The PDK used here is ASAP7 with modified .lib files: the timing, capacitance and power values were changed, while the .lef, .gds and wire RC files are unchanged. All results below are for the modified .lib, and differ from what the original PDK gives.

<file path="src/rtl/fifo_ctrl_pkg.sv">
// Shared widths and op-state encodings for the 8-entry FIFO control stage.
// Imported by the interface, the next-state logic and the register stage.
package fifo_ctrl_pkg;

  localparam int DEPTH = 8;
  localparam int AW    = $clog2(DEPTH);
  localparam int CW    = AW + 1;

  // 3'b011 and 3'b100 are deliberately left unused by the flag decoder.
  typedef enum logic [2:0] {
    ST_INIT   = 3'b000,
    ST_WRITE  = 3'b001,
    ST_READ   = 3'b010,
    ST_WR_ERR = 3'b101,
    ST_RD_ERR = 3'b110,
    ST_NO_OP  = 3'b111
  } state_t;

endpackage

</file>
<file path="src/rtl/fifo_ctrl_if.sv">
// Request/status bundle between the FIFO requester and the control stage.
// master issues wr_en/rd_en; slave (fifo_ctrl) returns op state, count, pointers and strobes.
interface fifo_ctrl_if;
  import fifo_ctrl_pkg::*;

  logic          wr_en;
  logic          rd_en;
  state_t        state;
  logic [CW-1:0] data_count;
  logic [AW-1:0] head;
  logic [AW-1:0] tail;
  logic          we;
  logic          re;

  modport master (
    output wr_en, rd_en,
    input  state, data_count, head, tail, we, re
  );

  modport slave (
    input  wr_en, rd_en,
    output state, data_count, head, tail, we, re
  );

endinterface

</file>
<file path="src/rtl/fifo_ctrl_ns.sv">
// Combinational next-state, next-count and next-pointer decode; zero latency.
// No backpressure: over/underflow requests become error states with no update.
module fifo_ctrl_ns
  import fifo_ctrl_pkg::*;
(
  input  logic          wr_en,
  input  logic          rd_en,
  input  state_t        state,
  input  logic [CW-1:0] data_count,
  input  logic [AW-1:0] head,
  input  logic [AW-1:0] tail,
  output state_t        nxt_state,
  output logic [CW-1:0] nxt_count,
  output logic [AW-1:0] nxt_head,
  output logic [AW-1:0] nxt_tail
);

  logic full;
  logic empty;

  // Occupancy alone decides full/empty; head==tail is ambiguous at both ends.
  assign full  = (data_count == CW'(DEPTH));
  assign empty = (data_count == '0);

  always_comb begin
    nxt_state = state;
    nxt_count = data_count;
    nxt_head  = head;
    nxt_tail  = tail;
    unique case ({wr_en, rd_en})
      2'b10: begin
        if (full) begin
          nxt_state = ST_WR_ERR;
        end else begin
          nxt_state = ST_WRITE;
          nxt_tail  = tail + AW'(1);
          nxt_count = data_count + CW'(1);
        end
      end
      2'b01: begin
        if (empty) begin
          nxt_state = ST_RD_ERR;
        end else begin
          nxt_state = ST_READ;
          nxt_head  = head + AW'(1);
          nxt_count = data_count - CW'(1);
        end
      end
      2'b11: nxt_state = ST_NO_OP;
      default: nxt_state = (state == ST_INIT) ? ST_INIT : ST_NO_OP;
    endcase
  end

endmodule

</file>
<file path="src/rtl/fifo_ctrl.sv">
// FIFO control registers: op state, occupancy and head/tail; state/count one cycle after request.
// No backpressure: requests sampled every cycle, we/re strobes combinational on the request cycle.
module fifo_ctrl
  import fifo_ctrl_pkg::*;
(
  input logic         clk,
  input logic         rst,
  fifo_ctrl_if.slave  bus
);

  state_t        state_q;
  state_t        nxt_state;
  logic [CW-1:0] count_q;
  logic [CW-1:0] nxt_count;
  logic [AW-1:0] head_q;
  logic [AW-1:0] nxt_head;
  logic [AW-1:0] tail_q;
  logic [AW-1:0] nxt_tail;

  fifo_ctrl_ns u_ns (
    .wr_en      (bus.wr_en),
    .rd_en      (bus.rd_en),
    .state      (state_q),
    .data_count (count_q),
    .head       (head_q),
    .tail       (tail_q),
    .nxt_state  (nxt_state),
    .nxt_count  (nxt_count),
    .nxt_head   (nxt_head),
    .nxt_tail   (nxt_tail)
  );

  // Reset drops any same-cycle request outright.
  always_ff @(posedge clk) begin
    if (rst) begin
      state_q <= ST_INIT;
      count_q <= '0;
      head_q  <= '0;
      tail_q  <= '0;
    end else begin
      state_q <= nxt_state;
      count_q <= nxt_count;
      head_q  <= nxt_head;
      tail_q  <= nxt_tail;
    end
  end

  assign bus.we = ~rst & bus.wr_en & ~bus.rd_en & (count_q != CW'(DEPTH));
  assign bus.re = ~rst & bus.rd_en & ~bus.wr_en & (count_q != '0);

  assign bus.state      = state_q;
  assign bus.data_count = count_q;
  assign bus.head       = head_q;
  assign bus.tail       = tail_q;

endmodule

</file>
<file path="src/flat_wrapper.sv">
// flat-port wrapper written by rule: the top's interface ports become plain ports
module fifo_ctrl_flat import fifo_ctrl_pkg::*;
  (clk, rst, bus_wr_en, bus_rd_en, bus_state, bus_data_count, bus_head, bus_tail, bus_we, bus_re);
  fifo_ctrl_if bus_i ();
  input logic clk;
  input logic rst;
  input wire logic [$bits(bus_i.wr_en)-1:0] bus_wr_en;
  input wire logic [$bits(bus_i.rd_en)-1:0] bus_rd_en;
  output wire logic [$bits(bus_i.state)-1:0] bus_state;
  output wire logic [$bits(bus_i.data_count)-1:0] bus_data_count;
  output wire logic [$bits(bus_i.head)-1:0] bus_head;
  output wire logic [$bits(bus_i.tail)-1:0] bus_tail;
  output wire logic [$bits(bus_i.we)-1:0] bus_we;
  output wire logic [$bits(bus_i.re)-1:0] bus_re;
  assign bus_i.wr_en = bus_wr_en;
  assign bus_i.rd_en = bus_rd_en;
  assign bus_state = bus_i.state;
  assign bus_data_count = bus_i.data_count;
  assign bus_head = bus_i.head;
  assign bus_tail = bus_i.tail;
  assign bus_we = bus_i.we;
  assign bus_re = bus_i.re;
  fifo_ctrl u_core (.clk(clk), .rst(rst), .bus(bus_i));
endmodule
</file>
<file path="config.mk">
export PLATFORM = asap7
export DESIGN_NAME = fifo_ctrl_flat
export DESIGN_NICKNAME = d
export VERILOG_FILES = /design/src/rtl/fifo_ctrl_pkg.sv /design/src/rtl/fifo_ctrl_if.sv /design/src/rtl/fifo_ctrl_ns.sv /design/src/rtl/fifo_ctrl.sv /design/src/flat_wrapper.sv
export SDC_FILE = /design/constraint.sdc
export NUM_CORES = 1
export LEC_CHECK = 0
export ABC_AREA = 0
export BUFFER_PORTS_ARGS = -buffer_cell BUFx3_ASAP7_75t_R
export CAP_MARGIN = 30
export CORE_UTILIZATION = 55
export CORNER = TC
export CTS_CLUSTER_SIZE = 40
export DETAILED_ROUTE_END_ITERATION = 12
export GPL_ROUTABILITY_DRIVEN = 0
export PLACE_DENSITY = 0.82
export SETUP_SLACK_MARGIN = 20.0
export SLEW_MARGIN = 20
export SYNTH_ARGS = -nofsm -noshare
export SYNTH_HDL_FRONTEND = slang
export SYNTH_SLANG_ARGS = --single-unit
export TC_NLDM_LIB_FILES = /design/modified/asap7sc7p5t_AO_RVT_TT_nldm_211120.lib /design/modified/asap7sc7p5t_INVBUF_RVT_TT_nldm_220122.lib /design/modified/asap7sc7p5t_OA_RVT_TT_nldm_211120.lib /design/modified/asap7sc7p5t_SIMPLE_RVT_TT_nldm_211120.lib /design/modified/asap7sc7p5t_SEQ_RVT_TT_nldm_220123.lib
</file>
<file path="constraint.sdc">
# times in ps, capacitances in fF
create_clock -name clk -period 300 [get_ports clk]
set_input_delay 15 -clock clk [delete_from_list [all_inputs] [get_ports clk]]
set_output_delay 15 -clock clk [all_outputs]
set_load 0.5 [all_outputs]
</file>
<file path="asap7_excerpts/config.mk">
# Some lines of asap7/config.mk
# The design's config.mk overrides what is set with ?=.
export DONT_USE_CELLS          = *x1p*_ASAP7* *xp*_ASAP7*
export DONT_USE_CELLS          += SDF* ICG*
export PLACE_DENSITY ?= 0.60
export MIN_ROUTING_LAYER       ?= M2
export MIN_CLK_ROUTING_LAYER   ?= M4
export MAX_ROUTING_LAYER       ?= M7
</file>
<file path="asap7_excerpts/tech.lef">
# Some lines of asap7/lef/asap7_tech_1x_201209.lef
LAYER M1
  TYPE ROUTING ;
  DIRECTION VERTICAL ;
  PITCH 0.036 ;
  WIDTH 0.018 ;
END M1
LAYER M2
  TYPE ROUTING ;
  DIRECTION HORIZONTAL ;
  WIDTH 0.018 ;
  PITCH 0.045 0.036 ;
END M2
LAYER M3
  TYPE ROUTING ;
  DIRECTION VERTICAL ;
  PITCH 0.036 ;
  WIDTH 0.018 ;
END M3
LAYER M4
  TYPE ROUTING ;
  DIRECTION HORIZONTAL ;
  PITCH 0.048 ;
  WIDTH 0.024 ;
END M4
LAYER M5
  TYPE ROUTING ;
  DIRECTION VERTICAL ;
  PITCH 0.048 ;
  WIDTH 0.024 ;
END M5
LAYER M6
  TYPE ROUTING ;
  DIRECTION HORIZONTAL ;
  PITCH 0.064 ;
  WIDTH 0.032 ;
END M6
LAYER M7
  TYPE ROUTING ;
  DIRECTION VERTICAL ;
  PITCH 0.064 ;
  WIDTH 0.032 ;
  TYPE ROUTING ;
  DIRECTION VERTICAL ;
END M7
# Some lines of asap7/lef/asap7sc7p5t_28_R_1x_220121a.lef
SITE asap7sc7p5t
  CLASS CORE ;
  SIZE 0.054 BY 0.270 ;
END asap7sc7p5t
</file>
<file path="asap7_excerpts/setRC.tcl">
# Some lines of asap7/setRC.tcl
# kohm/um and fF/um, for estimates until the routed wires are extracted.
set_layer_rc -layer M2 -resistance 4.62311E-02 -capacitance 1.84542E-01
set_layer_rc -layer M3 -resistance 3.63251E-02 -capacitance 1.53955E-01
set_layer_rc -layer M4 -resistance 2.03083E-02 -capacitance 1.89434E-01
set_layer_rc -layer M5 -resistance 1.93005E-02 -capacitance 1.71593E-01
set_layer_rc -layer M6 -resistance 1.18619E-02 -capacitance 1.76146E-01
set_layer_rc -layer M7 -resistance 1.25311E-02 -capacitance 1.47030E-01
set_wire_rc -signal -resistance 3.23151E-02 -capacitance 1.73323E-01
set_wire_rc -clock -resistance 5.13971E-02 -capacitance 1.44549E-01
</file>
<file path="asap7_excerpts/modified/cells.lib">
/* modified .lib: these are not the original PDK's values */
/* An excerpt, not the whole library; the values are the modified ones that the flow read. Cells:
   for some kinds of gate, the type with the most total area after synthesis. It also covers part of
   the worst setup path after layout. Some of that path's arcs have their delay table, with only the
   index points near the path's slews and loads. Further tables are examples, with their first few
   index points only. Units and nominal conditions, the same in each file, are given once.
   Everything else is left out. */
/* /design/modified/asap7sc7p5t_AO_RVT_TT_nldm_211120.lib (modified) */
library (asap7sc7p5t_AO_RVT_TT_nldm_211120) {
  delay_model : table_lookup;
  capacitive_load_unit (1,ff);
  leakage_power_unit : "1pW";
  time_unit : "1ps";
  voltage_unit : "1V";
  nom_voltage : 0.7;
  lu_table_template (delay_template_7x7_x1) {
    variable_1 : input_net_transition;
    variable_2 : total_output_net_capacitance;
  }
  cell (AO21x1_ASAP7_75t_R) {
    area : 0.08748;
    leakage_power () {
      value : 151.666;
    }
    pin (Y) {
      direction : output;
      function : "(A1 * A2) + (B)";
    }
    pin (A1) {
      direction : input;
      capacitance : 0.639429;
      rise_capacitance : 0.639429;
      fall_capacitance : 0.629601;
    }
    pin (A2) {
      direction : input;
      capacitance : 0.655523;
      rise_capacitance : 0.655523;
      fall_capacitance : 0.655051;
    }
    pin (B) {
      direction : input;
      capacitance : 0.656348;
      rise_capacitance : 0.649186;
      fall_capacitance : 0.656348;
    }
  }
  cell (AOI211x1_ASAP7_75t_R) {
    area : 0.17496;
    pin (Y) {
      direction : output;
      function : "(!A1 * !B * !C) + (!A2 * !B * !C)";
      timing () {
        related_pin : "A2";
        timing_sense : negative_unate;
        timing_type : combinational;
        cell_fall (delay_template_7x7_x1) {
          index_1 ("10, 20, 40");
          index_2 ("0.72, 1.44, 2.88");
          values ( \
            "11.303, 14.2345, 19.9863", \
            "13.4435, 16.3769, 22.1992", \
            "17.3773, 20.9381, 26.7737" \
          );
        }
      }
    }
    pin (A1) {
      direction : input;
      capacitance : 0.944555;
      rise_capacitance : 0.935365;
      fall_capacitance : 0.944555;
    }
    pin (A2) {
      direction : input;
      capacitance : 1.04082;
      rise_capacitance : 1.02267;
      fall_capacitance : 1.04082;
    }
    pin (B) {
      direction : input;
      capacitance : 1.01277;
      rise_capacitance : 0.997007;
      fall_capacitance : 1.01277;
    }
    pin (C) {
      direction : input;
      capacitance : 1.10882;
      rise_capacitance : 1.10882;
      fall_capacitance : 1.10804;
    }
  }
}
/* /design/modified/asap7sc7p5t_INVBUF_RVT_TT_nldm_220122.lib (modified) */
library (asap7sc7p5t_INVBUF_RVT_TT_nldm_211120) {
  lu_table_template (delay_template_7x7_x1) {
    variable_1 : input_net_transition;
    variable_2 : total_output_net_capacitance;
  }
  power_lut_template (power_template_7x7_x1) {
    variable_1 : input_transition_time;
    variable_2 : total_output_net_capacitance;
  }
  cell (BUFx3_ASAP7_75t_R) {
    area : 0.08748;
    pin (Y) {
      direction : output;
      function : "A";
      timing () {
        related_pin : "A";
        timing_sense : positive_unate;
        timing_type : combinational;
        cell_fall (delay_template_7x7_x1) {
          index_1 ("5, 10");
          index_2 ("1.44, 2.88");
          values ( \
            "15.4747, 17.546", \
            "17.0496, 19.1268" \
          );
        }
      }
    }
    pin (A) {
      direction : input;
      capacitance : 0.623294;
      rise_capacitance : 0.623294;
      fall_capacitance : 0.62327;
    }
  }
  cell (BUFx6f_ASAP7_75t_R) {
    area : 0.1458;
    leakage_power () {
      value : 503.405;
    }
    pin (Y) {
      direction : output;
      function : "A";
    }
    pin (A) {
      direction : input;
      capacitance : 1.19084;
      rise_capacitance : 1.18967;
      fall_capacitance : 1.19084;
    }
  }
  cell (INVx1_ASAP7_75t_R) {
    area : 0.04374;
    leakage_power () {
      value : 51.1588;
    }
    pin (Y) {
      direction : output;
      function : "!A";
      timing () {
        related_pin : "A";
        timing_sense : negative_unate;
        timing_type : combinational;
        cell_rise (delay_template_7x7_x1) {
          index_1 ("5, 10, 20");
          index_2 ("0.72, 1.44");
          values ( \
            "4.14429, 5.90475", \
            "5.21962, 6.96954", \
            "6.95592, 9.16116" \
          );
        }
      }
      internal_power () {
        related_pin : "A";
        rise_power (power_template_7x7_x1) {
          index_1 ("5, 10");
          index_2 ("0.72, 1.44");
          values ( \
            "0.226131, 0.232048", \
            "0.216201, 0.221783" \
          );
        }
      }
    }
    pin (A) {
      direction : input;
      capacitance : 0.619928;
      rise_capacitance : 0.619928;
      fall_capacitance : 0.619647;
    }
  }
}
/* /design/modified/asap7sc7p5t_OA_RVT_TT_nldm_211120.lib (modified) */
library (asap7sc7p5t_OA_RVT_TT_nldm_211120) {
  lu_table_template (delay_template_7x7_x1) {
    variable_1 : input_net_transition;
    variable_2 : total_output_net_capacitance;
  }
  cell (OA211x2_ASAP7_75t_R) {
    area : 0.11664;
    leakage_power () {
      value : 204.395;
    }
    pin (Y) {
      direction : output;
      function : "(A1 * B * C) + (A2 * B * C)";
      timing () {
        related_pin : "A1";
        timing_sense : positive_unate;
        timing_type : combinational;
        cell_rise (delay_template_7x7_x1) {
          index_1 ("5, 10");
          index_2 ("1.44, 2.88");
          values ( \
            "22.4023, 25.9675", \
            "23.6022, 27.1719" \
          );
        }
      }
    }
    pin (A1) {
      direction : input;
      capacitance : 0.522258;
      rise_capacitance : 0.516942;
      fall_capacitance : 0.522258;
    }
    pin (A2) {
      direction : input;
      capacitance : 0.553092;
      rise_capacitance : 0.552817;
      fall_capacitance : 0.553092;
    }
    pin (B) {
      direction : input;
      capacitance : 0.421379;
      rise_capacitance : 0.421379;
      fall_capacitance : 0.414677;
    }
    pin (C) {
      direction : input;
      capacitance : 0.432766;
      rise_capacitance : 0.432766;
      fall_capacitance : 0.423566;
    }
  }
}
/* /design/modified/asap7sc7p5t_SIMPLE_RVT_TT_nldm_211120.lib (modified) */
library (asap7sc7p5t_SIMPLE_RVT_TT_nldm_211120) {
  lu_table_template (delay_template_7x7_x1) {
    variable_1 : input_net_transition;
    variable_2 : total_output_net_capacitance;
  }
  power_lut_template (power_template_7x7_x1) {
    variable_1 : input_transition_time;
    variable_2 : total_output_net_capacitance;
  }
  cell (AND2x2_ASAP7_75t_R) {
    area : 0.08748;
    leakage_power () {
      value : 143.795;
    }
    pin (Y) {
      direction : output;
      function : "(A * B)";
      timing () {
        related_pin : "B";
        timing_sense : positive_unate;
        timing_type : combinational;
        cell_fall (delay_template_7x7_x1) {
          index_1 ("20, 40");
          index_2 ("1.44, 2.88");
          values ( \
            "25.5911, 28.8371", \
            "32.3742, 35.7329" \
          );
        }
      }
      internal_power () {
        related_pin : "B";
        rise_power (power_template_7x7_x1) {
          index_1 ("5, 10, 20");
          index_2 ("1.44, 2.88");
          values ( \
            "0.262645, 0.274536", \
            "0.257572, 0.269332", \
            "0.248435, 0.255259" \
          );
        }
      }
    }
    pin (A) {
      direction : input;
      capacitance : 0.449493;
      rise_capacitance : 0.449493;
      fall_capacitance : 0.437196;
    }
    pin (B) {
      direction : input;
      capacitance : 0.489479;
      rise_capacitance : 0.489203;
      fall_capacitance : 0.489479;
    }
  }
  cell (AND3x2_ASAP7_75t_R) {
    area : 0.10206;
    pin (Y) {
      direction : output;
      function : "(A * B * C)";
      timing () {
        related_pin : "A";
        timing_sense : positive_unate;
        timing_type : combinational;
        cell_rise (delay_template_7x7_x1) {
          index_1 ("20, 40, 80");
          index_2 ("2.88, 5.76");
          values ( \
            "37.0447, 44.4081", \
            "43.0335, 50.4093", \
            "52.0081, 59.517" \
          );
        }
      }
    }
    pin (A) {
      direction : input;
      capacitance : 0.549126;
      rise_capacitance : 0.547924;
      fall_capacitance : 0.549126;
    }
    pin (B) {
      direction : input;
      capacitance : 0.512249;
      rise_capacitance : 0.512249;
      fall_capacitance : 0.501613;
    }
    pin (C) {
      direction : input;
      capacitance : 0.543226;
      rise_capacitance : 0.543226;
      fall_capacitance : 0.531835;
    }
  }
  cell (FAx1_ASAP7_75t_R) {
    area : 0.20412;
    leakage_power () {
      value : 216.433;
    }
    pin (CON) {
      direction : output;
      function : "(!A * !B) + (!A * !CI) + (!B * !CI)";
      timing () {
        related_pin : "A";
        timing_sense : negative_unate;
        timing_type : combinational;
        cell_rise (delay_template_7x7_x1) {
          index_1 ("5, 10, 20");
          index_2 ("0.72, 1.44, 2.88");
          values ( \
            "19.6236, 25.3801, 36.8302", \
            "21.2582, 27.0696, 38.5056", \
            "24.183, 29.9872, 41.4688" \
          );
        }
      }
    }
    pin (SN) {
      direction : output;
      function : "(A * B * !CI) + (A * !B * CI) + (!A * B * CI) + (!A * !B * !CI)";
    }
    pin (A) {
      direction : input;
      capacitance : 1.66253;
      rise_capacitance : 1.65919;
      fall_capacitance : 1.66253;
    }
    pin (B) {
      direction : input;
      capacitance : 1.81701;
      rise_capacitance : 1.81623;
      fall_capacitance : 1.81701;
    }
    pin (CI) {
      direction : input;
      capacitance : 1.35996;
      rise_capacitance : 1.35799;
      fall_capacitance : 1.35996;
    }
  }
  cell (NAND2x1_ASAP7_75t_R) {
    area : 0.08748;
    leakage_power () {
      value : 153.276;
    }
    pin (Y) {
      direction : output;
      function : "(!A) + (!B)";
      timing () {
        related_pin : "A";
        timing_sense : negative_unate;
        timing_type : combinational;
        cell_rise (delay_template_7x7_x1) {
          index_1 ("5, 10, 20");
          index_2 ("0.72, 1.44, 2.88");
          values ( \
            "9.75447, 12.5408, 17.9754", \
            "11.3669, 14.2448, 19.6612", \
            "14.8057, 17.6292, 23.1128" \
          );
        }
      }
    }
    pin (A) {
      direction : input;
      capacitance : 0.851557;
      rise_capacitance : 0.851557;
      fall_capacitance : 0.820415;
    }
    pin (B) {
      direction : input;
      capacitance : 0.851685;
      rise_capacitance : 0.850405;
      fall_capacitance : 0.851685;
    }
  }
  cell (NOR2x1_ASAP7_75t_R) {
    area : 0.08748;
    leakage_power () {
      value : 73.0359;
    }
    pin (Y) {
      direction : output;
      function : "(!A * !B)";
      timing () {
        related_pin : "A";
        timing_sense : negative_unate;
        timing_type : combinational;
        cell_rise (delay_template_7x7_x1) {
          index_1 ("5, 10");
          index_2 ("0.72, 1.44, 2.88");
          values ( \
            "8.9263, 11.6247, 16.9406", \
            "10.3724, 13.0921, 18.4357" \
          );
        }
      }
    }
    pin (A) {
      direction : input;
      capacitance : 0.901224;
      rise_capacitance : 0.867369;
      fall_capacitance : 0.901224;
    }
    pin (B) {
      direction : input;
      capacitance : 0.915462;
      rise_capacitance : 0.915462;
      fall_capacitance : 0.913239;
    }
  }
  cell (OR3x1_ASAP7_75t_R) {
    area : 0.08748;
    leakage_power () {
      value : 124.471;
    }
    pin (Y) {
      direction : output;
      function : "(A) + (B) + (C)";
      timing () {
        related_pin : "A";
        timing_sense : positive_unate;
        timing_type : combinational;
        cell_rise (delay_template_7x7_x1) {
          index_1 ("5, 10, 20");
          index_2 ("0.72, 1.44, 2.88");
          values ( \
            "7.45063, 9.1644, 12.4212", \
            "8.38902, 10.0995, 13.3615", \
            "9.99902, 11.7137, 14.9792" \
          );
        }
      }
    }
    pin (A) {
      direction : input;
      capacitance : 0.66249;
      rise_capacitance : 0.66249;
      fall_capacitance : 0.660141;
    }
    pin (B) {
      direction : input;
      capacitance : 0.619429;
      rise_capacitance : 0.606752;
      fall_capacitance : 0.619429;
    }
    pin (C) {
      direction : input;
      capacitance : 0.61975;
      rise_capacitance : 0.60589;
      fall_capacitance : 0.61975;
    }
  }
  cell (XNOR2x1_ASAP7_75t_R) {
    area : 0.17496;
    leakage_power () {
      value : 285.788;
    }
    pin (Y) {
      direction : output;
      function : "(A * B) + (!A * !B)";
      timing () {
        related_pin : "A";
        timing_sense : positive_unate;
        timing_type : combinational;
        when : "B";
        cell_rise (delay_template_7x7_x1) {
          index_1 ("5, 10, 20");
          index_2 ("0.72, 1.44");
          values ( \
            "13.5328, 15.0584", \
            "14.5407, 15.9991", \
            "16.7385, 18.1896" \
          );
        }
      }
    }
    pin (A) {
      direction : input;
      capacitance : 1.23084;
      rise_capacitance : 1.20395;
      fall_capacitance : 1.23084;
    }
    pin (B) {
      direction : input;
      capacitance : 1.22824;
      rise_capacitance : 1.21941;
      fall_capacitance : 1.22824;
    }
  }
}
/* /design/modified/asap7sc7p5t_SEQ_RVT_TT_nldm_220123.lib (modified) */
library (asap7sc7p5t_SEQ_RVT_TT_nldm_220123) {
  lu_table_template (delay_template_7x7) {
    variable_1 : input_net_transition;
    variable_2 : total_output_net_capacitance;
  }
  power_lut_template (passive_power_template_7x1) {
    variable_1 : input_transition_time;
  }
  cell (DFFHQNx1_ASAP7_75t_R) {
    area : 0.2916;
    leakage_power () {
      value : 289.469;
    }
    pin (QN) {
      direction : output;
      function : "IQN";
      timing () {
        related_pin : "CLK";
        timing_sense : non_unate;
        timing_type : rising_edge;
        cell_rise (delay_template_7x7) {
          index_1 ("5, 10, 20, 40");
          index_2 ("1.44, 2.88, 5.76");
          values ( \
            "33.1254, 38.2047, 46.7216", \
            "34.2334, 39.3138, 47.8295", \
            "36.3196, 41.3994, 49.9158", \
            "39.7775, 44.861, 53.3747" \
          );
        }
      }
    }
    pin (CLK) {
      direction : input;
      capacitance : 0.389284;
      rise_capacitance : 0.389063;
      fall_capacitance : 0.389284;
      internal_power () {
        when : "(!D * !QN)";
        fall_power (passive_power_template_7x1) {
          index_1 ("5, 10, 20");
          values ( \
            "1.00995, 1.00391, 0.993531" \
          );
        }
      }
    }
    pin (D) {
      direction : input;
      capacitance : 0.458234;
      rise_capacitance : 0.458234;
      fall_capacitance : 0.455679;
    }
    ff (IQN,IQNN) {
      clocked_on : "CLK";
      next_state : "!D";
    }
  }
}
</file>
# results with the modified .lib
After elaboration in Yosys (flattened, before gate mapping)
Index checks and enable logic that the tools add are counted.

Output and inout port bits: 15. Bits in registers: 13.

Reduce and logical (&&, ||, !) cells: 7. Bitwise operators: 11. Add/subtract/negate cells: 4. Equality and inequality tests: 7. Multiplexer cells: 7.

Operators by type and width (number): 3-bit two-way mux (3); 3-bit one-hot mux with 3 select lines (1); 4-bit two-way mux (2); 4-bit one-hot mux with 2 select lines (1); 3-bit by 1-bit adder with 3-bit output (second input constant) (2); 1-bit bitwise AND (6); 1-bit inverter (5); 4-bit by 1-bit adder with 4-bit output (second input constant) (1); 2-bit == test (second input constant) (2); 4-bit == test (second input constant) (1); 4-bit logical NOT (1); 2-bit != test (second input constant) (2); 4-bit != test (second input constant) (1); 2-bit AND reduction (2); 4-bit nonzero test (1); 4-bit by 1-bit subtractor with 4-bit output (second input constant) (1); 3-bit logical NOT (1); 3-bit AND reduction (1); 2-bit by 1-bit == test with 1-bit output (second input constant) (1); 2-bit nonzero test (1).

Depth between registers and ports, before layout
Word-level depth: 4. Depth in mapped cells: 8. Depth with buffers taken out: 7.

Cells and area by module
Synthesis repeated with hierarchy kept, for this count alone.

Cell total of the unflattened synthesis: 106. Area, all modules: 13.078 sq um.

Modules (own cells, without submodules): fifo_ctrl (cells each 46, area each 6.984 sq um, sequential area each 3.791 sq um, instances 1); fifo_ctrl_ns (cells each 60, area each 6.094 sq um, sequential area each 0.000 sq um, instances 1).

Worst setup path after synthesis
No wires, ideal clock.

Path kind: input -> register. From: input port bus_rd_en. To: register u_core.count_q[2] (netlist: u_core.bus.data_count[2]). Setup slack: 139.1 ps. Library setup time: 13.0 ps. Buffers on the path: 1. Stages: 7. Data required time: 287.0 ps. Data arrival time: 147.9 ps. Path through: BUFx3 > AND2x2 > FAx1 > INVx1 > AND3x1 > OR5x1 > OAI21x1.

Word-level cells in the longest chain between the ends: 3. Elaborated cells on any way between the ends: 7. Those cells by class: eq/ne (4); mux (1); reduce/logical (2).

RTL lines: start: declaration (RTL line flat_wrapper.sv:8) `input wire logic [$bits(bus_i.rd_en)-1:0] bus_rd_en;`; 2-bit by 1-bit == test with 1-bit output or 2-bit == test (tied branches) (RTL line fifo_ctrl_ns.sv:30) `unique case ({wr_en, rd_en})`; 2-bit != test (no source line) or 2-bit nonzero test (tied branches); 3-bit AND reduction (no source line); end signal: assignment (RTL line fifo_ctrl.sv:42) `count_q <= nxt_count;`; end: declaration (RTL line fifo_ctrl.sv:13) `logic [CW-1:0] count_q;`.

Several ways; a longest one is shown, not always the timed one. A chain may end at the register's enable or synchronous reset.

Worst setup path in the final report
From: register u_core.count_q[2] (netlist: u_core.bus.data_count[2]). To: output port bus_we.

Word-level cells in the longest chain between the ends: 2.

RTL lines: 4-bit != test (RTL line fifo_ctrl.sv:48) `assign bus.we = ~rst & bus.wr_en & ~bus.rd_en & (count_q != CW'(DEPTH));`; 1-bit bitwise AND (RTL line fifo_ctrl.sv:48); end: declaration (RTL line flat_wrapper.sv:13) `output wire logic [$bits(bus_i.we)-1:0] bus_we;`.

Every way passes these cells.

Cells and area after synthesis, for the excerpt's cell types
Instances and area: DFFHQNx1 (number 13, total area 3.791 sq um); INVx1 (number 16, total area 0.700 sq um); AND2x2 (number 6, total area 0.525 sq um); XNOR2x1 (number 3, total area 0.525 sq um); NAND2x1 (number 4, total area 0.350 sq um); OA211x2 (number 3, total area 0.350 sq um); OR3x1 (number 4, total area 0.350 sq um); NOR2x1 (number 3, total area 0.262 sq um); AND3x2 (number 2, total area 0.204 sq um); FAx1 (number 1, total area 0.204 sq um); AO21x1 (number 2, total area 0.175 sq um); AOI211x1 (number 1, total area 0.175 sq um); BUFx6f (number 1, total area 0.146 sq um); BUFx3 (number 1, total area 0.087 sq um); other types (17) (number 27, total area 2.901 sq um); all cells (number 87, total area 10.745 sq um).

Slew, load and delay along the final worst setup path
Extracted parasitics: loads include the wires, and delays are computed at the effective capacitance, not at the whole load.

Path kind: register -> output. Clock arrival at the launching flip-flop: 37.4 ps.

Arc by arc: DFFHQNx1 (timing arc CLK to QN, transitions rise to rise, wire delay to the input 0.0 ps, input slew 19.9 ps, fanout 5, output load 3.83 fF, arc delay 44.0 ps, arrival at the output 81.4 ps); AND3x2 (timing arc A to Y, transitions rise to rise, wire delay to the input 0.5 ps, input slew 29.7 ps, fanout 3, output load 2.89 fF, arc delay 39.9 ps, arrival at the output 121.8 ps); AOI211x1 (timing arc A2 to Y, transitions rise to fall, wire delay to the input 0.2 ps, input slew 22.2 ps, fanout 3, output load 2.14 fF, arc delay 19.6 ps, arrival at the output 141.6 ps); AND2x2 (timing arc B to Y, transitions fall to fall, wire delay to the input 0.2 ps, input slew 26.8 ps, fanout 1, output load 0.73 fF, arc delay 26.3 ps, arrival at the output 168.0 ps); BUFx3 (timing arc A to Y, transitions fall to fall, wire delay to the input 0.1 ps, input slew 8.6 ps, fanout 1, output load 0.62 fF, arc delay 15.4 ps, arrival at the output 183.5 ps).

Data arrival time: 183.6 ps. Data required time: 285.0 ps. Setup slack: 101.4 ps.

# results with the modified .lib
==> reports/results.ini <==
[floorplan]
initial_core_util_pct = 56.9
die_area_um2 = 41.2
rows = 16
die_w_um = 6.42
core_region_area_um2 = 18.9
io_pins = 19
die_h_um = 6.42

[grt]
m4_usage_pct = 2.93
first_global_vias = 739
grt_overflow = 0
grtUsageTotal_pct = 6.11
grt_max_degree = 12
grtUsagem2_pct = 12.0
grt.busiest_layer = M2
grt_pass1_wl_um = 312
use_m3_pct = 11.7

[timing]
slew_viol_final = 0
timing.final.crit_period_ps = 199
setup_viol = 0
worst_hold_slack_ps = 8.89
slew_headroom_pct = 86.3
fmax_ghz = 5.04
hold_viol_final = 0
tightest_slew_ps = 43.7
finalWorstSetupSlack_ps = 101
skew_ps = 2.40
rsz0062_at_grt = no
fin_crit_sh_pct = 66.2
setup_tns_ps = 0

[clock_network]
ctsHoldBuffers = 1
cts-resized-gates = 0
numCtsBuffers = 3
clock-sinks = 13
ctsLongestPathBuffers = 2
cts-root-buf = BUFx2
clk_pin_slew_ps = 20
cts_setup_buffers = 0
clk_latency_ps = 38
htreeDepth = 1
tritoncts = done

[worst_setup_path]
crit_path_start_kind = register
reg2reg_depth = 6
worstSetupPathType = reg -> out
worstPathRequired_ps = 285
worstPathArrival_ps = 184
worst_setup_path_end_kind = output pin
cp_max_fo = 5

[detailed_routing]
drc = 0
wirelength_um = 178
dr.pass1.iters = 2
vias = 773
drtIter0Drc = 12
wl_per_cell_um = 1.28
postRouteAntennaNets = 0
via_per_inst = 5.56

[run]
max-cap-violations = 0

[logic_synthesis]
synth_fp_nets = 92
synth-async-reset-ratio_pct = 0
synth_comb_area_leader = simple AND/OR/NAND/NOR gates
yosysSeqAreaShare_pct = 35.3
synth-seq-cells = 13
ys.warnings.count = 1
synth_fa_ha_area_share_pct = 1.90
synth-main-ff-cell = DFFHQNx1
synthesis.area_um2 = 10.7
syn_avg_cell_area_um2 = 0.124
syn_inst = 87
synthXorXnorAreaFrac_pct = 7.87
ys_types = 31
synth_compound_area_share_pct = 12.5
synth-simple-area-share_pct = 31.9

[finish]
nNetsFinal = 113
antenna-diode-count = 0
drive_gt1_share_pct = 43.0
area_delta_synth_final_pct = 23.9

[placement]
hpwl_um = 144
place_ws_ps = 126
portBuffers = 18

[worst_hold_path]
hold_path_class = in -> reg
hold_depth = 3

[power]
power_density_nw_per_um2 = 15100
peakVddDrop_uv = 4730
p_leak_uw = 0.0144

[run_status]
run_status = completed

cells in the final DEF, fill, tap and decap left out, types with 4 or more instances in the layout:
cell type  netlist  routed
AND2x2           6       6
INVx1           16      16
AND3x1           4       4
NAND2x1          4       4
OR3x1            4       4
BUFx2            1       5
BUFx3            1      18
DFFHQNx1        13      13
sequential cells by signal (all words and copies together) (netlist names):
signal	flops
u_core.bus.tail	3
u_core.bus.data_count	4
u_core.bus.state	3
u_core.bus.head	3
kinds of logic (layout without fill, tap and decap cells):
group	count (synthesis)	in the layout
adder cells (fa/ha/maj)	1	1
buffers and inverters	21	41
XOR/XNOR	5	5
AO/OA/AOI/OAI	12	12
flip-flops	13	13
AND/OR/NAND/NOR	35	35
power breakdown:
part	switching (uW)	total, uW	internal [uW]
clock network	15.3	34.1	18.8
registers	4.55	107	103
logic	21.3	59.6	38.3
total	41.1	201	160
synthesized netlist by cell type (3+ instances only):
cell       n  area, um2
OA211x2    3      0.350
AND3x1     4      0.350
OR3x1      4      0.350
NOR2x1     3      0.262
OA21x2     3      0.306
DFFHQNx1  13       3.79
NAND2x1    4      0.350
OR5x1      3      0.350
XNOR2x1    3      0.525
INVx1     16      0.700
AND2x2     6      0.525
OR4x1      3      0.306
routing by layer:
metal	vias up	wire [um]	share of wire, %
M7	-	0	0
M6	0	0	0
M5	0	10	5.6
M4	15	17	9.6
M3	47	86	48
M2	392	65	37
M1	319	-	-
layout make-up:
class,instances,area (um2)
multi-input combinational,53,5.82
fill,97,5.58
sequential,13,3.79
timing repair buffer,19,1.65
tap,32,0.933
inverter,18,0.831
clock buffer,4,0.292
worst max-delay path: stages, from the launching register on:
cell      delay [ps]
DFFHQNx1          44
AND3x2            40
AOI211x1          20
AND2x2            26
BUFx3             15
metrics by stage:
stage / cell area [um2] / power [uW] / util, % / instances
final: 13.3 / 201 / 70.4 / 139
after global routing: 13.3 / 206 / 70.4 / 139
after CTS: 13.3 / 202 / 70.4 / 139
after detailed placement: 12.9 / 170 / 68.5 / 134
after global placement: 12.9 / 170 / 68.5 / 134
after floorplan: 10.7 / 157 / - / 87
final timing paths:
path / endpoint / slack, ps / startpoint
setup / recovery: bus_we / 101 / u_core.bus.data_count[2]
hold / removal: u_core.bus.state[1] / 9 / rst
setup reg to reg: u_core.bus.data_count[2] / 140 / u_core.bus.data_count[1]
hold reg to reg: u_core.bus.data_count[2] / 50 / u_core.bus.data_count[2]
Power figures use the tool's default switching activity.
